**src/rtl/dmem_pkg.sv**
```systemverilog
// dmem_pkg: shared types and constants for the data-memory arbiter.
//   state_e      - arbiter FSM states
//   *_D          - default widths / memory depth
//   PORT_DP/LD   - requester ids (datapath LSU, program loader)
package dmem_pkg;

  localparam int DATA_WIDTH_D = 32;
  localparam int ADDR_WIDTH_D = 32;
  localparam int NUM_WORDS_D  = 32;

  localparam logic PORT_DP = 1'b0;
  localparam logic PORT_LD = 1'b1;

  typedef enum logic [1:0] {
    IDLE  = 2'd0,
    INIT  = 2'd1,
    ISSUE = 2'd2,
    RESP  = 2'd3
  } state_e;

endpackage

```
**src/rtl/dmem_arbiter_rr.sv**
```systemverilog
// rr_arbiter2: two-input round-robin grant.
//   clk_i, rst_i  clock / async active-high reset
//   valid_i[1:0]  request present per port
//   en_i          arbitration allowed this cycle
//   gnt_o[1:0]    one-hot grant (zero when disabled or idle)
//   gnt_id_o      id of the port that would be granted
//   accept_o      a grant is taken this cycle; pointer moves past the winner
module rr_arbiter2
  import dmem_pkg::*;
(
  input  logic       clk_i,
  input  logic       rst_i,
  input  logic [1:0] valid_i,
  input  logic       en_i,
  output logic [1:0] gnt_o,
  output logic       gnt_id_o,
  output logic       accept_o
);

  logic ptr_q;

  always_comb begin
    gnt_id_o = PORT_DP;
    if (&valid_i)        gnt_id_o = ptr_q;
    else if (valid_i[1]) gnt_id_o = PORT_LD;
    gnt_o = '0;
    if (en_i && |valid_i) gnt_o[gnt_id_o] = 1'b1;
  end

  assign accept_o = en_i & (|valid_i);

  always_ff @(posedge clk_i or posedge rst_i) begin
    if (rst_i)         ptr_q <= PORT_DP;
    else if (accept_o) ptr_q <= ~gnt_id_o;
  end

endmodule

```
**src/rtl/dmem_arbiter.sv**
```systemverilog
// dmem_arbiter: shares a single-port synchronous data memory between the
// datapath LSU (port 0) and the program loader (port 1), and sequences the
// memory's synchronous init.
//   clock/reset          system clock, async active-high reset
//   init_req/init_busy   re-init request / init pending-or-running
//   reqN_*               valid/ready request channel per port
//   rspN_*               one-cycle response pulse per port
//   mem_*                memory pins (position/writeData/memWrite/memRead/
//                        reset out, readData in)
// One access takes IDLE -> ISSUE -> RESP; memory strobes and responses are
// decoded from registered state only.
module dmem_arbiter
  import dmem_pkg::*;
#(
  parameter int DATA_WIDTH = DATA_WIDTH_D,
  parameter int ADDR_WIDTH = ADDR_WIDTH_D,
  parameter int NUM_WORDS  = NUM_WORDS_D
) (
  input  logic                  clock,
  input  logic                  reset,
  input  logic                  init_req,
  output logic                  init_busy,
  input  logic                  req0_valid,
  output logic                  req0_ready,
  input  logic                  req0_write,
  input  logic [ADDR_WIDTH-1:0] req0_addr,
  input  logic [DATA_WIDTH-1:0] req0_wdata,
  input  logic                  req1_valid,
  output logic                  req1_ready,
  input  logic                  req1_write,
  input  logic [ADDR_WIDTH-1:0] req1_addr,
  input  logic [DATA_WIDTH-1:0] req1_wdata,
  output logic                  rsp0_valid,
  output logic [DATA_WIDTH-1:0] rsp0_rdata,
  output logic                  rsp0_error,
  output logic                  rsp1_valid,
  output logic [DATA_WIDTH-1:0] rsp1_rdata,
  output logic                  rsp1_error,
  output logic [ADDR_WIDTH-1:0] mem_position,
  output logic [DATA_WIDTH-1:0] mem_writeData,
  output logic                  mem_memWrite,
  output logic                  mem_memRead,
  output logic                  mem_reset,
  input  logic [DATA_WIDTH-1:0] mem_readData
);

  state_e state_q, state_d;
  logic   init_pending_q, init_pending_d;

  logic                  port_q, write_q, err_q;
  logic [ADDR_WIDTH-1:0] addr_q;
  logic [DATA_WIDTH-1:0] wdata_q;

  logic       arb_en, accept, gnt_id, oor;
  logic [1:0] gnt;

  // Pending init blocks arbitration; reset gating keeps ready low while
  // requesters may already be driving valid.
  assign arb_en = (state_q == IDLE) && !init_pending_q && !reset;

  rr_arbiter2 u_arb (
    .clk_i    (clock),
    .rst_i    (reset),
    .valid_i  ({req1_valid, req0_valid}),
    .en_i     (arb_en),
    .gnt_o    (gnt),
    .gnt_id_o (gnt_id),
    .accept_o (accept)
  );

  assign req0_ready = gnt[0];
  assign req1_ready = gnt[1];

  assign oor       = addr_q >= ADDR_WIDTH'(NUM_WORDS);
  assign init_busy = init_pending_q || (state_q == INIT);

  // State register
  always_ff @(posedge clock or posedge reset) begin
    if (reset) begin
      state_q        <= IDLE;
      init_pending_q <= 1'b0;
    end else begin
      state_q        <= state_d;
      init_pending_q <= init_pending_d;
    end
  end

  // Next state
  always_comb begin
    state_d        = state_q;
    init_pending_d = init_pending_q | init_req;
    case (state_q)
      IDLE: begin
        if (init_pending_q) begin
          state_d        = INIT;
          // Clearing on entry wins: the init about to run covers a
          // request arriving in the same cycle.
          init_pending_d = 1'b0;
        end else if (accept) begin
          state_d = ISSUE;
        end
      end
      INIT:    state_d = IDLE;
      ISSUE:   state_d = RESP;
      RESP:    state_d = IDLE;
      default: state_d = IDLE;
    endcase
  end

  // Latched request and error flag
  always_ff @(posedge clock or posedge reset) begin
    if (reset) begin
      port_q  <= PORT_DP;
      write_q <= 1'b0;
      addr_q  <= '0;
      wdata_q <= '0;
      err_q   <= 1'b0;
    end else begin
      if (accept) begin
        port_q  <= gnt_id;
        write_q <= gnt_id ? req1_write : req0_write;
        addr_q  <= gnt_id ? req1_addr  : req0_addr;
        wdata_q <= gnt_id ? req1_wdata : req0_wdata;
      end
      if (state_q == ISSUE) err_q <= oor;
    end
  end

  // Outputs
  always_comb begin
    mem_position  = '0;
    mem_writeData = '0;
    mem_memWrite  = 1'b0;
    mem_memRead   = 1'b0;
    mem_reset     = 1'b0;
    rsp0_valid    = 1'b0;
    rsp0_rdata    = '0;
    rsp0_error    = 1'b0;
    rsp1_valid    = 1'b0;
    rsp1_rdata    = '0;
    rsp1_error    = 1'b0;
    case (state_q)
      INIT: mem_reset = 1'b1;
      ISSUE: begin
        mem_position  = addr_q;
        mem_writeData = wdata_q;
        mem_memWrite  = !oor &&  write_q;
        mem_memRead   = !oor && !write_q;
      end
      RESP: begin
        // readData was registered by the memory at the end of ISSUE
        if (port_q == PORT_LD) begin
          rsp1_valid = 1'b1;
          rsp1_error = err_q;
          if (!write_q && !err_q) rsp1_rdata = mem_readData;
        end else begin
          rsp0_valid = 1'b1;
          rsp0_error = err_q;
          if (!write_q && !err_q) rsp0_rdata = mem_readData;
        end
      end
      default: ;
    endcase
  end

endmodule

```
**config.mk**
```make
export PLATFORM = ihp-sg13g2
export DESIGN_NAME = dmem_arbiter
export DESIGN_NICKNAME = d
export VERILOG_FILES = /design/src/rtl/dmem_pkg.sv /design/src/rtl/dmem_arbiter_rr.sv /design/src/rtl/dmem_arbiter.sv
export SDC_FILE = /design/constraint.sdc
export NUM_CORES = 1
export LEC_CHECK = 0
export ABC_AREA = 1
export BUFFER_PORTS_ARGS = -buffer_cell sg13g2_buf_2
export CELL_PAD_IN_SITES_DETAIL_PLACEMENT = 2
export CELL_PAD_IN_SITES_GLOBAL_PLACEMENT = 2
export CORE_MARGIN = 20
export CORE_UTILIZATION = 28
export CTS_CLUSTER_SIZE = 8
export DETAILED_ROUTE_END_ITERATION = 7
export PLACE_DENSITY = 0.9
export REMOVE_ABC_BUFFERS = 1
export SLEW_MARGIN = 30
export SYNTH_ARGS = -nofsm -noshare
export SYNTH_HDL_FRONTEND = slang
export SYNTH_SLANG_ARGS = --single-unit
```
**constraint.sdc**
```tcl
create_clock -name clock -period 3.77 [get_ports clock]
set_input_delay 0.377 -clock clock [delete_from_list [all_inputs] [get_ports clock]]
set_output_delay 0.377 -clock clock [all_outputs]
set_load 0.01 [all_outputs]
```
**ihp-sg13g2_excerpts/config.mk**
```make
# Excerpt of ihp-sg13g2/config.mk
# The design's config.mk overrides what is set with ?=.
export DONT_USE_CELLS += \
sg13g2_lgcp_1 \
sg13g2_sighold \
sg13g2_slgcp_1 \
sg13g2_dfrbp_2
export MIN_ROUTING_LAYER    ?= Metal2
export MAX_ROUTING_LAYER    ?= Metal5
```
**ihp-sg13g2_excerpts/tech.lef**
```lef
# Excerpt of ihp-sg13g2/lef/sg13g2_tech.lef
LAYER Metal1
  TYPE ROUTING ;
  DIRECTION HORIZONTAL ;
  PITCH 0.42 ;
  WIDTH 0.16 ;
END Metal1
LAYER Metal2
  TYPE ROUTING ;
  DIRECTION VERTICAL ;
  PITCH 0.48 ;
  WIDTH 0.20 ;
END Metal2
LAYER Metal3
  TYPE ROUTING ;
  DIRECTION HORIZONTAL ;
  PITCH 0.42 ;
  WIDTH 0.20 ;
END Metal3
LAYER Metal4
  TYPE ROUTING ;
  DIRECTION VERTICAL ;
  PITCH 0.48 ;
  WIDTH 0.20 ;
END Metal4
LAYER Metal5
  TYPE ROUTING ;
  DIRECTION HORIZONTAL ;
  PITCH 0.42 ;
  WIDTH 0.20 ;
END Metal5
# Excerpt of ihp-sg13g2/lef/sg13g2_stdcell.lef
SITE CoreSite
  CLASS CORE ;
  SIZE 0.48 BY 3.78 ;
END CoreSite
```
**ihp-sg13g2_excerpts/setRC.tcl**
```tcl
# Excerpt of ihp-sg13g2/setRC.tcl
# Resistance in kohm and capacitance in pF, per um of wire. Final timing uses extracted values instead.
set_layer_rc -layer Metal2 -resistance 2.53519E-03 -capacitance 1.69121E-04
set_layer_rc -layer Metal3 -resistance 1.54329E-03 -capacitance 1.82832E-04
set_layer_rc -layer Metal4 -resistance 6.31424E-04 -capacitance 1.66454E-04
set_layer_rc -layer Metal5 -resistance 6.84051E-04 -capacitance 8.57431E-05
set_wire_rc -signal -resistance 2.07259E-03 -capacitance 1.73072E-04
set_wire_rc -clock -resistance 2.48603E-03 -capacitance 1.44812E-04
```
**ihp-sg13g2_excerpts/cells.lib**
```liberty
/* Excerpt of the cell library that the flow read, with its values unchanged. It holds, for a
   selection of cell families, the type with the most total area after synthesis (run 1). It also
   covers part of the worst setup path after layout (run 1). Delay tables are given for some arcs of
   that path, cut to the rows and columns near its slews and loads. Further tables are examples,
   with their first few index points only. Everything else is left out. */
/* ihp-sg13g2/lib/sg13g2_stdcell_typ_1p20V_25C.lib */
library (sg13g2_stdcell_typ_1p20V_25C) {
  delay_model : table_lookup;
  capacitive_load_unit (1,pf);
  leakage_power_unit : "1pW";
  time_unit : "1ns";
  voltage_unit : "1V";
  nom_temperature : 25;
  nom_voltage : 1.2;
  operating_conditions (sg13g2_stdcell_typ_1p20V_25C) {
    process : 1;
    temperature : 25;
    voltage : 1.2;
  }
  power_lut_template (POWER_7x7ds1) {
    variable_1 : input_transition_time;
    variable_2 : total_output_net_capacitance;
  }
  lu_table_template (TIMING_DELAY_7x7ds1) {
    variable_1 : input_net_transition;
    variable_2 : total_output_net_capacitance;
  }
  power_lut_template (passive_POWER_7x1ds1) {
    variable_1 : input_transition_time;
  }
  cell (sg13g2_buf_1) {
    area : 7.2576;
    pin (X) {
      direction : "output";
      function : "A";
      max_capacitance : 0.3;
      timing () {
        related_pin : "A";
        timing_sense : positive_unate;
        timing_type : combinational;
        cell_fall (TIMING_DELAY_7x7ds1) {
          index_1 ("0.0186, 0.0966, 0.174, 0.3294");
          index_2 ("0.0234, 0.039, 0.0648");
          values ( \
            "0.107891, 0.142774, 0.200168", \
            "0.142136, 0.177085, 0.234525", \
            "0.163464, 0.198522, 0.256115", \
            "0.194589, 0.229552, 0.287209" \
          );
        }
      }
    }
    pin (A) {
      direction : "input";
      capacitance : 0.00226339;
      rise_capacitance : 0.00229273;
      fall_capacitance : 0.00223405;
    }
  }
  cell (sg13g2_buf_8) {
    area : 23.5872;
    cell_leakage_power : 692.69;
    pin (X) {
      direction : "output";
      function : "A";
      max_capacitance : 2.4;
    }
    pin (A) {
      direction : "input";
      capacitance : 0.00856578;
      rise_capacitance : 0.00870885;
      fall_capacitance : 0.00842272;
    }
  }
  cell (sg13g2_dfrbpq_1) {
    area : 48.9888;
    cell_leakage_power : 510.516;
    pin (Q) {
      direction : "output";
      function : "IQ";
      max_capacitance : 0.3;
      timing () {
        related_pin : "CLK";
        timing_sense : non_unate;
        timing_type : rising_edge;
        cell_rise (TIMING_DELAY_7x7ds1) {
          index_1 ("0.0186, 0.0966, 0.174");
          index_2 ("0.0234, 0.039");
          values ( \
            "0.221556, 0.264872", \
            "0.259702, 0.303134", \
            "0.28525, 0.328671" \
          );
        }
      }
    }
    pin (CLK) {
      direction : "input";
      capacitance : 0.00276968;
      rise_capacitance : 0.00296935;
      fall_capacitance : 0.00253673;
      internal_power () {
        rise_power (passive_POWER_7x1ds1) {
          index_1 ("0.0186, 0.0966");
          values ( \
            "0.0110468, 0.0106605" \
          );
        }
      }
    }
    pin (D) {
      direction : "input";
      capacitance : 0.00141962;
      rise_capacitance : 0.00140953;
      fall_capacitance : 0.00142972;
    }
    pin (RESET_B) {
      direction : "input";
      capacitance : 0.00508666;
      rise_capacitance : 0.00509659;
      fall_capacitance : 0.00507838;
    }
    ff (IQ,IQN) {
      clear : "RESET_B'";
      clocked_on : "CLK";
      next_state : "D";
    }
  }
  cell (sg13g2_inv_1) {
    area : 5.4432;
    cell_leakage_power : 63.0032;
    pin (Y) {
      direction : "output";
      function : "!(A)";
      max_capacitance : 0.3;
    }
    pin (A) {
      direction : "input";
      capacitance : 0.00286745;
      rise_capacitance : 0.0029192;
      fall_capacitance : 0.00281571;
    }
  }
  cell (sg13g2_inv_2) {
    area : 7.2576;
    pin (Y) {
      direction : "output";
      function : "!(A)";
      max_capacitance : 0.6;
      timing () {
        related_pin : "A";
        timing_sense : negative_unate;
        timing_type : combinational;
        cell_fall (TIMING_DELAY_7x7ds1) {
          index_1 ("0.0186, 0.0966, 0.174");
          index_2 ("0.001, 0.0468");
          values ( \
            "0.0173028, 0.0716669", \
            "0.0342181, 0.117249", \
            "0.0429622, 0.15119" \
          );
        }
      }
    }
    pin (A) {
      direction : "input";
      capacitance : 0.00567488;
      rise_capacitance : 0.0057764;
      fall_capacitance : 0.00557335;
    }
  }
  cell (sg13g2_nand2_1) {
    area : 7.2576;
    cell_leakage_power : 81.2456;
    pin (Y) {
      direction : "output";
      function : "!(A*B)";
      max_capacitance : 0.3;
      internal_power () {
        related_pin : "B";
        rise_power (POWER_7x7ds1) {
          index_1 ("0.0186, 0.0966, 0.174");
          index_2 ("0.001, 0.0234");
          values ( \
            "0.00191815, 0.00206323", \
            "0.00176814, 0.00192937", \
            "0.00188254, 0.00186873" \
          );
        }
      }
    }
    pin (A) {
      direction : "input";
      capacitance : 0.00288593;
      rise_capacitance : 0.00292764;
      fall_capacitance : 0.00284422;
    }
    pin (B) {
      direction : "input";
      capacitance : 0.00297812;
      rise_capacitance : 0.00309603;
      fall_capacitance : 0.0028602;
    }
  }
  cell (sg13g2_nor2b_1) {
    area : 9.072;
    cell_leakage_power : 130.258;
    pin (Y) {
      direction : "output";
      function : "!(A+!B_N)";
      max_capacitance : 0.3;
    }
    pin (A) {
      direction : "input";
      capacitance : 0.00292348;
      rise_capacitance : 0.00299738;
      fall_capacitance : 0.00284958;
    }
    pin (B_N) {
      direction : "input";
      capacitance : 0.00226593;
      rise_capacitance : 0.00229613;
      fall_capacitance : 0.00223574;
    }
  }
  cell (sg13g2_nor3_2) {
    area : 16.3296;
    pin (Y) {
      direction : "output";
      function : "!(A+B+C)";
      max_capacitance : 0.6;
      timing () {
        related_pin : "B";
        timing_sense : negative_unate;
        timing_type : combinational;
        cell_rise (TIMING_DELAY_7x7ds1) {
          index_1 ("0.0186, 0.0966, 0.174");
          index_2 ("0.001, 0.0468");
          values ( \
            "0.0646975, 0.269395", \
            "0.0892436, 0.298488", \
            "0.103805, 0.324675" \
          );
        }
      }
    }
    pin (A) {
      direction : "input";
      capacitance : 0.00575969;
      rise_capacitance : 0.00569391;
      fall_capacitance : 0.00582547;
    }
    pin (B) {
      direction : "input";
      capacitance : 0.0057518;
      rise_capacitance : 0.00575015;
      fall_capacitance : 0.00575344;
    }
    pin (C) {
      direction : "input";
      capacitance : 0.00557185;
      rise_capacitance : 0.00574315;
      fall_capacitance : 0.00540054;
    }
  }
}
```
* The excerpt's cells in the synthesized netlist (run 1)
Cells by type:
- dfrbpq_1 | count 71, area of all instances 3478.2 um^2
- nand2_1 | count 403, area of all instances 2924.8 um^2
- nor2b_1 | count 64, area of all instances 580.6 um^2
- buf_8 | count 12, area of all instances 283.0 um^2
- inv_1 | count 40, area of all instances 217.7 um^2
- nor3_2 | count 11, area of all instances 179.6 um^2
- inv_2 | count 5, area of all instances 36.3 um^2
- buf_1 | count 2, area of all instances 14.5 um^2
- other types (9) | count 129, area of all instances 1215.6 um^2
- all cells | count 737, area of all instances 8930.5 um^2

* Slew, load and delay along the final worst setup path (run 1)
Extracted parasitics: loads include the wires, and delays are computed at the effective capacitance, not at the whole load.
Launch: path kind flip-flop to output port, clock arrival at the launching flip-flop 0.2888 ns
Arcs:
- dfrbpq_1 | pins CLK to Q, transitions rise to rise, wire delay to the input 0.0000 ns, input transition 0.0282 ns, load capacitance 0.0308 pF, arc delay 0.2465 ns
- inv_2 | pins A to Y, transitions rise to fall, wire delay to the input 0.0001 ns, input transition 0.1302 ns, load capacitance 0.0218 pF, arc delay 0.0806 ns
- nor3_2 | pins B to Y, transitions fall to rise, wire delay to the input 0.0001 ns, input transition 0.0595 ns, load capacitance 0.0127 pF, arc delay 0.1304 ns
- inv_2 | pins A to Y, transitions rise to fall, wire delay to the input 0.0001 ns, input transition 0.1164 ns, load capacitance 0.0374 pF, arc delay 0.1070 ns
- buf_1 | pins A to X, transitions fall to fall, wire delay to the input 0.0003 ns, input transition 0.0868 ns, load capacitance 0.0406 pF, arc delay 0.1757 ns
- buf_1 | pins A to X, transitions fall to fall, wire delay to the input 0.0013 ns, input transition 0.1309 ns, load capacitance 0.0447 pF, arc delay 0.1986 ns
- nor3_1 | pins C to Y, transitions fall to rise, wire delay to the input 0.0008 ns, input transition 0.1434 ns, load capacitance 0.0080 pF, arc delay 0.1571 ns
- buf_2 | pins A to X, transitions rise to rise, wire delay to the input 0.0001 ns, input transition 0.1482 ns, load capacitance 0.0168 pF, arc delay 0.1344 ns
At the end point: data arrival time 1.5224 ns, required time 3.3930 ns, slack 1.8706 ns

==> results of run 1 <==
-- critical path, stage by stage (launching register included) --
cell and delay, ps:
dfrbpq_1 250, inv_2 80, nor3_2 130, inv_2 110
buf_1 180, buf_1 200, nor3_1 160, buf_2 130
-- worst max-delay path by stage --
stage	startpoint	to	slack (ps)	depth (start not counted)
after floorplan	req1_valid	addr_q[0]	1580	6
after global placement	req1_valid	wdata_q[3]	1960	11
after detailed placement	req0_valid	wdata_q[26]	1910	11
after CTS	state_q[1]	rsp0_rdata[19]	1860	7
after global routing	state_q[1]	rsp0_rdata[6]	1740	7
final	state_q[1]	rsp0_rdata[19]	1870	7
-- through the flow --
| stage | hold WS [ps] | std cells |
|---|---|---|
| 3_3_place_gp | 274.6 | 1066 |
| 6_report | 281.2 | 1092 |
| 2_1_floorplan | 262.7 | 688 |
| 4_1_cts | 266.8 | 1092 |
| 3_5_place_dp | 282.9 | 1066 |
| 5_1_grt | 262.7 | 1092 |
-- final cells by class --
class / instances / area, sq um / share of cell area, %
Multi-Input combinational cell: 570 / 4485 / 36.37
Sequential cell: 71 / 3478 / 28.20
Timing Repair Buffer: 378 / 3295 / 26.72
Clock buffer: 17 / 749.3 / 6.076
Inverter: 47 / 275.8 / 2.236
Clock inverter: 9 / 48.99 / 0.3972
-- synth_stat cells (all sizes together) --
cell type	number	share of area, %
buf	49	7.7
nand2	406	33
a21oi	5	0.51
dfrbpq	71	39
a21o	1	0.14
nor2b	64	6.5
inv	47	3.1
nor2	24	2.0
o21ai	1	0.10
nor3	69	7.9
-- cells in the final DEF, fill, tap and decap left out --
master    count
buf_1        74
inv_1        49
nand2_2       3
buf_2       304
inv_2         5
buf_16       16
nand2_1     403
a21oi_1       5
dfrbpq_1     71
nor3_1       58
inv_4         2
o21ai_1       1
nor2_1       24
nor2b_1      64
buf_8         1
nor3_2       11
a21o_1        1
-- registers in the layout, summed over array words and instances (netlist names) --
signal / flops
write_q: 1
err_q: 1
u_arb.ptr_q: 1
init_pending_q: 1
addr_q: 32
state_q: 2
port_q: 1
wdata_q: 32
-- kinds of logic (layout without fill, tap and decap cells) --
family | after synthesis | count (layout) | share of synthesized area [%]
compound gates | 7 | 7 | 0.7517
simple gates | 563 | 563 | 49.47
flops | 71 | 71 | 38.95
buf+inv | 96 | 451 | 10.83
-- routing by layer --
| metal | wire, um | vias up | global-route usage (%) | share of wire (%) |
|---|---|---|---|---|
| Metal1 | - | 2976 | - | - |
| Metal3 | 15710 | 30 | 15.47 | 49 |
| Metal5 | 21 | - | 0 | 0.065 |
| Metal2 | 16440 | 2596 | 20.82 | 51 |
| Metal4 | 124 | 2 | 0 | 0.38 |
-- power by group through the flow --
| stage | registers (uW) | logic (uW) | clock network, uW |
|---|---|---|---|
| 6_report | 1590 | 937 | 924 |
| 3_5_place_dp | 1600 | 946 | 0 |
| 5_1_grt | 1630 | 1060 | 969 |
| 3_3_place_gp | 1590 | 913 | 0 |
| 4_1_cts | 1600 | 958 | 938 |
| 2_1_floorplan | 1560 | 572 | 0 |
==> metrics.md, run 1 <==
| Metric | Value |
|---|---|
| Status | complete, but fails checks |
| Failing checks | max-fanout violations |
| PnR Total Power | 3456 uW |
| Max-cap violation count | 0 |
| PortBufs | 304 |
| Clock-pin slew on the worst setup and hold paths | 30 ps |
| HP Class | in2reg |
| Syn_area_per_cell | 12.12 sq um |
| Row count | 46 |
| Core ar. | 30960 sq um |
| CTS root buf | buf_8 |
| Ys Warns | 1 |
| Slew margin rel. | around nine tenths |
| Setup TNS | 0 ps |
| NetSw | 922.6 uW |
| Distinct cell type count after synthesis | 17 |
| CTS tree | built |
| Reg2Reg Setup Slack | 2090 ps |
| Logic pwr share | 27.1% |
| DR pass1 iterations | 4 |
| Die width | 218.6 um |
| Worst Reg2Reg Path Length in Cells | 9 |
| Global-route wire length before repair | ~48000 um |
| Vias in the first global route | 6352 |
| Hold Crit Endpoint | init_pending_q |
| Initial antenna violation count | 0 |
| Clock Latency Late Sink | 290 ps |
| Initial DRC count | 184 |
| Crit-path max FO | 8 |
| Tap cells | 0 |
| ANT cells | 0 |
| Critical Path End Type | output pin |
| Power per cell area | 280.2 nW/um^2 |
| Gp weighted congestion | 0.6276 |
| Max Root-Sink Buffers | 2 |
| Final setup vio count | 0 |
| Starting Density | 28.84% |
| Max-fanout violation count | 1 |
| Lkg Pwr | 1.194 uW |
| Final instance area | 12330 sq um |
| CTS Sinks | 71 |
| Worst hold path cell count | 2 |
| Hpwl dp | 27520 um |
| Slew @ Worst Pin | 248.6 ps |
| Final hold viol count | 0 |
| Area after DPL | 11530 sq um |
| Crit start category | register |
| Vias/cell | approximately 5.1 |
| # hold bufs at CTS | 0 |
| Die area | 47780 sq um |
| Final period utilization | 50.38% |
| Seq/Total Area, Yosys | 38.95% |
| Via count | 5604 |
| Fin crit period | around 1900 ps |
| Num ports | 305 |
| Core Util, Final | about 40% |
| RSZ-0062 raised after global routing | no |
| H-tree depth | 4 |
| Routed Antenna Nets | 0 |
| Synth Cell Area | 8930 sq um |
| Gr usage total | 8.938% |
| Area Overhead vs Synth | 38.09% |
| Power share of the clock group | between 20% and 30% |
| Post-CTS Resized | 0 |
| Final WL | 32300 um |
| Wirelength per Cell | about 30 um |
| Hold Startpoint | init_req |
| Sw frac | a little over a quarter |
| Final Max Slew Viols | 0 |
| CP Class | reg2out |
| Post-place setup slack | 1907 ps |
| Post-CTS setup buffers | 0 |
| Seq pwr share | about 46% |
| Drt drc | 0 |
| Setup ws final | 1871 ps |
| R2R Path End | wdata_q[27] |
| VDD IR max | 3.969 mV |
| Register bit total from synthesis | 71 |
| Fillers | 2299 |
| Ratio of cells with drive above 1 in the final layout | 31.32% |
| P_int | 2532 uW |
| WP data arrival | roughly 1500 ps |
| Synthesized instance count | 737 |
| Reg-to-Reg Start | state_q[1] |
| Fmax achieved | roughly 530 MHz |
| Post-layout nets | 1252 |
| Clock Skews | roughly 2.9 ps |
| Worst EP required | between 3000 and 4000 ps |
| Cts bufs inserted | 17 |
| Grt total ovfl | 0 |
| Largest net degree at the start of global routing | 17 |
| Die Y | about 220 um |
Power figures use the tool's default switching activity.
==> inputs of run 2 (changes only) <==
--- a/config.mk
+++ b/config.mk
@@ -5,15 +5,15 @@
 export SDC_FILE = /design/constraint.sdc
 export NUM_CORES = 1
 export LEC_CHECK = 0
-export ABC_AREA = 1
+export ABC_AREA = 0
 export BUFFER_PORTS_ARGS = -buffer_cell sg13g2_buf_2
 export CELL_PAD_IN_SITES_DETAIL_PLACEMENT = 2
 export CELL_PAD_IN_SITES_GLOBAL_PLACEMENT = 2
 export CORE_MARGIN = 20
-export CORE_UTILIZATION = 28
+export CORE_UTILIZATION = 25
 export CTS_CLUSTER_SIZE = 8
 export DETAILED_ROUTE_END_ITERATION = 7
-export PLACE_DENSITY = 0.9
+export PLACE_DENSITY = 0.8
 export REMOVE_ABC_BUFFERS = 1
 export SLEW_MARGIN = 30
 export SYNTH_ARGS = -nofsm -noshare
==> constraint.sdc (replaced) <==
create_clock -name clock -period 1.7 [get_ports clock]
set_input_delay 0.17 -clock clock [delete_from_list [all_inputs] [get_ports clock]]
set_output_delay 0.17 -clock clock [all_outputs]
set_load 0.01 [all_outputs]
==> run 2 against run 1 <==
Net effect:
- setup slack worse by 1700 ps
- area after synthesis shrank 9.1%
- largest power group unchanged
- flip-flop and latch count unchanged
- the run still ends with max-fanout violations unresolved
- final cell count down 26%
- combinational power is 120% higher
- non-clock buffer count is 4 lower
- utilization shrank 2.6 points
- first-iteration DRC count is 45% lower
- clock-buffer cell count unchanged
==> metrics.md, run 2 <==
| Metric | Value |
|---|---|
| Status | complete, but fails checks |
| Failing checks | max-fanout violations |
| Metal4 WL | 1 um |
| Setup TNS | 0 ps |
| Worst Reg2Reg Path Length in Cells | 5 |
| Die width | 220.2 um |
| Setup ws final | about 190 ps |
| Most common library cell in the layout ignoring fill and taps | buf_2 |
| Area after DPL | 10800 sq um |
| Register bit total from synthesis | between 70 and 80 |
| Syn_area_per_cell | 18.45 sq um |
| Clock Skews | 13.14 ps |
| Sw frac | 22.81% |
| DR WL Metal3 | 14710 um |
| Routed Antenna Nets | 0 |
| Post-layout nets | 964 |
| CP Class | reg2out |
| Final WL | 27950 um |
| ANT cells | 0 |
| P_int | 6049 uW |
| Max-fanout violation count | 1 |
| Area Overhead vs Synth | 43.58% |
| Synth Cell Area | 8119 sq um |
| Core ar. | approximately 31000 sq um |
| CTS root buf | buf_8 |
| Ratio of cells with drive above 1 in the final layout | 43.78% |
| HP Class | in2reg |
| Vias in the first global route | between 4000 and 5000 |
| Crit start category | register |
| Hpwl dp | 24540 um |
| Fin crit period | 1511 ps |
| Hold Crit Endpoint | init_pending_q |
| VDD IR max | between 7 and 8 mV |
| Top-area cell type share of the netlist area | around 43% |
| Hold Startpoint | init_req |
| Fillers | approximately 2200 |
| NetSw | 1788 uW |
| Gr usage total | 7.499% |
| Final period utilization | 88.91% |
| Cts bufs inserted | 17 |
| Crit-path max FO | 8 |
| Cell taking the most area after synthesis | dfrbpq_1 |
| Slew margin rel. | 90.28% |
| Starting Density | 25.94% |
| Biggest regs | addr_q (32), wdata_q (32), state_q (2) |
| Final hold viol count | 0 |
| Slew @ Worst Pin | 243.8 ps |
| Global-route wire length before repair | 39110 um |
| Row count | 46 |
| Largest net degree at the start of global routing | 17 |
| Critical Path End Type | output pin |
| Seq/Total Area, Yosys | 42.84% |
| Worst hold path cell count | 3 |
| Fmax achieved | 661.6 MHz |
| Max-cap violation count | 0 |
| PortBufs | ~300 |
| Reg-to-Reg Start | u_arb.ptr_q |
| Worst EP required | 1530 ps |
| Drt drc | 0 |
| Num ports | between 300 and 400 |
| Clock Latency Late Sink | approximately 300 ps |
| Most numerous cell in the Yosys netlist | mux2_1 |
| Initial antenna violation count | 0 |
| RSZ-0062 raised after global routing | no |
| Post-place setup slack | between 300 and 400 ps |
| Ys Warns | 1 |
| Wirelength per Cell | 34.77 um |
| H-tree depth | 4 |
| Synth cell count leaders | mux2_1 (121), dfrbpq_1 (71), nor2_1 (70) |
| Distinct cell type count after synthesis | 24 |
| Core Util, Final | 37.25% |
| Initial DRC count | 102 |
| WP data arrival | between 1000 and 1500 ps |
| Most frequent cells in the layout | buf_2 (316), mux2_1 (121), dfrbpq_1 (70) |
| Via count | 4091 |
| DR pass1 iterations | 4 |
| Logic pwr share | 26.5% |
| Gp weighted congestion | 0.6144 |
| Reg2Reg Setup Slack | 460 ps |
| Top FF cell, synth | dfrbpq_1 |
| R2R Path End | wdata_q[3] |
| Grt total ovfl | 0 |
| Synthesized instance count | 440 |
| Power per cell area | 672.4 nW/um^2 |
| Largest cells by area after synthesis | dfrbpq_1 (43%), mux2_1 (27%), and2_1 (7.3%) |
| Vias/cell | 5.088 |
| CTS Sinks | 71 |
| Power share of the clock group | 25.7% |
| Max Root-Sink Buffers | 2 |
| Die area | 48490 sq um |
| Seq pwr share | 47.7% |
| Lkg Pwr | 1.288 uW |
| Final setup vio count | 0 |
| Tap cells | 0 |
| CTS tree | built |
| Final Max Slew Viols | 0 |
| Metal2 Wirelength | 13240 um |
| Die Y | 220.2 um |
| Final instance area | around 12000 sq um |
| Clock-pin slew on the worst setup and hold paths | 30 ps |
run 2: cell types whose count changed in the layout (fill, tap and decap cells not counted), moves of 11 or more:
cell	before	now
nand2_1	403	33
and2_1	0	65
nor3_2	11	0
nor3_1	58	2
inv_1	49	18
nor2_1	24	69
mux2_1	0	121
buf_1	74	53
nor2b_1	64	2
buf_2	304	316
run 2: final cells by class:
type	count	area, sq um	share of cell area [%]
Clock buffer	17	749.3	6.428
Clock inverter	9	48.99	0.4202
Inverter	9	48.99	0.4202
Multi-Input combinational cell	324	3988	34.21
Sequential cell	71	3480	29.85
Timing Repair Buffer	374	3342	28.67
run 2: worst max-delay path by stage:
stage / from / to / slack (ps) / cells past startpoint
floorplan: req0_valid / addr_q[18] / -1630 / 4
global placement: state_q[1] / mem_position[30] / 280 / 6
detailed placement: state_q[1] / mem_position[31] / 320 / 6
CTS: state_q[1] / mem_position[31] / 20 / 6
global route: state_q[0] / rsp1_rdata[3] / 20 / 5
finish: state_q[0] / rsp0_rdata[27] / 190 / 6
run 2: per-stage QoR:
step,hold slack (ps),total power [uW],cells
2_1_floorplan,271.6,5275,404
3_3_place_gp,288.0,5827,774
3_5_place_dp,303.8,5882,774
4_1_cts,18.22,7936,803
5_1_grt,13.62,8235,804
6_report,40.41,7838,804
run 2: logic make-up (layout without fill, tap and decap cells):
group / count (synthesis) / count (layout) / share of synthesized area (%)
and+or+nand+nor: 186 / 186 / 18.88
AOI/OAI and AO/OA: 8 / 8 / 0.9385
muxes: 130 / 130 / 29.25
DFF: 71 / 71 / 42.84
buffers and inverters: 45 / 409 / 8.089
run 2: what timing repair did:
action,4_1_cts,5_1_grt
hold endpoints to repair,0,0
endpoints found under the setup margin,7,38
gates resized for setup,0,7
hold buffers,0,0
setup buffers,3,2
run 2: layer usage:
metal	track usage (%)	vias to the layer above	share of wire, %
Metal5	0	-	0
Metal4	0	0	0.0036
Metal3	13.91	2	53
Metal2	16.27	1850	47
Metal1	-	2239	-
run 2: worst max-delay path, stage by stage, from the launching register on:
cell and delay (ps):
dfrbpq_1 260, nand2_1 90, or2_1 180, buf_1 130, buf_1 160, nor2_1 100, buf_2 120
run 2: power by group through the flow:
stage | sequential [uW] | clock [uW] | combinational, uW
floorplan | 3630 | 0 | 1650
global placement | 3760 | 0 | 2070
detailed placement | 3780 | 0 | 2100
CTS | 3770 | 2060 | 2110
global route | 3830 | 2120 | 2280
finish | 3740 | 2020 | 2080
==> inputs of run 3 (changes only) <==
--- a/config.mk
+++ b/config.mk
@@ -5,15 +5,16 @@
 export SDC_FILE = /design/constraint.sdc
 export NUM_CORES = 1
 export LEC_CHECK = 0
-export ABC_AREA = 0
+export ABC_AREA = 1
 export BUFFER_PORTS_ARGS = -buffer_cell sg13g2_buf_2
 export CELL_PAD_IN_SITES_DETAIL_PLACEMENT = 2
 export CELL_PAD_IN_SITES_GLOBAL_PLACEMENT = 2
+export CORE_ASPECT_RATIO = 0.8
 export CORE_MARGIN = 20
-export CORE_UTILIZATION = 25
+export CORE_UTILIZATION = 23
 export CTS_CLUSTER_SIZE = 8
 export DETAILED_ROUTE_END_ITERATION = 7
-export PLACE_DENSITY = 0.8
+export PLACE_DENSITY = 0.79
 export REMOVE_ABC_BUFFERS = 1
 export SLEW_MARGIN = 30
 export SYNTH_ARGS = -nofsm -noshare
==> run 3 against run 2 <==
Net effect:
- the run still ends with max-fanout violations unresolved
- first-iteration DRC count grew 100%
- fmax down 1.2%
- wire length is 22% higher
- critical endpoint is now rsp0_rdata[31]
- sequential share of layout area fell by 2.1 points
- cell area grew 7.5%
- non-clock buffer count grew 23
- via count grew 38%
- critical path type unchanged
- hold slack better by 32 ps
- global-route usage rose by 0.42 points
- final cell count up 38%
- largest cell class unchanged
- highest routed layer unchanged
- combinational power is 4% higher
- die area up 16%
==> metrics.md, run 3 (synthesis results as in run 1) <==
| Metric | Value |
|---|---|
| RSZ-0062 raised after global routing | no |
| Final period utilization | about 90% |
| Most frequent cells in the layout | nand2_1 (403), buf_2 (316), buf_1 (77) |
| Tap cells | 0 |
| Via count | 5649 |
| Final Max Slew Viols | 0 |
| Slowest-stage cell, CP | dfrbpq_1 |
| H-tree depth | 4 |
| Placed cells | 1085 |
| Max-fanout violation count | 1 |
| Die width | 260.3 um |
| Crit start category | register |
| Die Y | 216.2 um |
| VDD IR max | between 10 and 15 mV |
| # hold bufs at CTS | 0 |
| Grt total ovfl | 0 |
| Fillers | 2758 |
| Hold WS | 72.40 ps |
| Lkg Pwr | 1.592 uW |
| DR pass1 iterations | 5 |
| Core Util, Final | between 30 and 40% |
| Failing checks | max-fanout violations |
| Finished Layout Cells | 1111 |
| PortBufs | 304 |
| Gp weighted congestion | 0.6076 |
| CTS tree | built |
| Starting Density | approximately a quarter |
| Worst EP required | 1530 ps |
| WP data arrival | between 1000 and 1500 ps |
| Status | complete, but fails checks |
| Area of the multi-input gates | between 4000 and 5000 sq um |
| Initial DRC count | 208 |
| Final setup vio count | 0 |
| Largest net degree at the start of global routing | 17 |
| Row count | 45 |
| Clock-pin slew on the worst setup and hold paths | approximately 30 ps |
| Final hold viol count | 0 |
| PnR Total Power | 7732 uW |
| Biggest regs | addr_q (32), wdata_q (32), state_q (2) |
| Hpwl dp | 29460 um |
| CTS root buf | buf_8 |
| Vias/cell | slightly above 5 |
| Core ar. | between 30000 and 40000 sq um |
| Slew margin rel. | 90.53% |
| Slew @ Worst Pin | 237.4 ps |
| Num ports | around 310 |
| Max-cap violation count | 0 |
| Post-layout nets | 1271 |
| Most common library cell in the layout ignoring fill and taps | nand2_1 |
| Global-route wire length before repair | 50170 um |
| Final WL | 33980 um |
| Vias in the first global route | 6423 |
| Critical path's largest stage delay | 250 ps |
| Sequential cell area | around 3500 sq um |
| Clock Skews | 10.74 ps |
| Wirelength per Cell | 30.59 um |
| Setup ws final | 170.5 ps |
| Crit-path max FO | 8 |
| HP Class | in2reg |
| Cts bufs inserted | 17 |
| CP Cell Sequence | inv_2, nor3_2, inv_2, buf_4, buf_2, nor3_1, buf_2 |
| Die area | ~56000 sq um |
| Max Root-Sink Buffers | 2 |
| Ratio of cells with drive above 1 in the final layout | 32.22% |
| CP Class | reg2out |
| Fin crit period | 1529 ps |
| ANT cells | 0 |
| Power per cell area | 617.1 nW/um^2 |
| Drt drc | 0 |
| Gr usage total | roughly 7.9% |
| Initial antenna violation count | 0 |
| Post-place setup slack | 333.1 ps |
| Fmax achieved | roughly 650 MHz |
| Worst Reg2Reg Path Length in Cells | 7 |
| CTS Sinks | roughly 70 |
| Area Overhead vs Synth | 40.31% |
| Routed Antenna Nets | 0 |
| Worst hold path cell count | 2 |
| Critical Path End Type | output pin |
| Clock Latency Late Sink | 300 ps |
==> run 3: cell count changes in the layout (fill, tap and decap cells not counted), sizes merged <==
cell / delta
nor4: -7
nand2: +373
o21ai: -4
a21oi: +3
inv: +38
nand4: -2
buf: +23
or2: -2
nor2: -47
and2: -65
mux2: -130
nor3: +67
nand3: -1
nor2b: +61
==> run 3: repair_timing <==
item                       4_1_cts  5_1_grt
setup endpoints to repair        0        2
gates resized for setup          0        2
setup buffers                    0        0
==> run 3: worst paths after layout <==
kind,from,endpoint,slack [ps]
worst max register to register,state_q[1],wdata_q[11],430
worst min register to register,addr_q[1],addr_q[1],290
worst max-delay path,state_q[1],rsp0_rdata[31],170
worst min-delay path,init_req,init_pending_q,70
min in group asynchronous,reset,wdata_q[19],360
max in group asynchronous,reset,addr_q[25],1010
==> run 3: worst max-delay path, delay by kind of cell, from the launching register on <==
kind	cells	cell delay, ps
buffers and inverters	5	550
DFF	1	250
and+or+nand+nor	2	270
==> run 3: per-stage QoR <==
step	TNS, ps	area (sq um)
6_report	0	12530
5_1_grt	0	12530
4_1_cts	0	12530
3_5_place_dp	0	11730
3_3_place_gp	0	11730
2_1_floorplan	-22110	8239
==> run 3: layout make-up <==
| type | count | area share (%) |
|---|---|---|
| timing repair buffer | 397 | 27.87 |
| sequential | 71 | 27.76 |
| multi-input combinational | 570 | 35.80 |
| clock buffer | 17 | 5.980 |
| inverter | 47 | 2.201 |
| clock inverter | 9 | 0.3910 |
==> run 3: per-layer routing <==
layer	global-route usage [%]	wire, um	vias up
Metal1	-	-	3025
Metal2	19.94	18860	2602
Metal3	12.50	15010	22
Metal4	0	111	0
Metal5	0	0	-
==> run 3: power by group <==
| group | internal (uW) | total (uW) | switching [uW] |
|---|---|---|---|
| sequential | 3250 | 3550 | 300 |
| clock | 1420 | 2020 | 595 |
| combinational | 995 | 2160 | 1170 |
| total | 5670 | 7730 | 2060 |
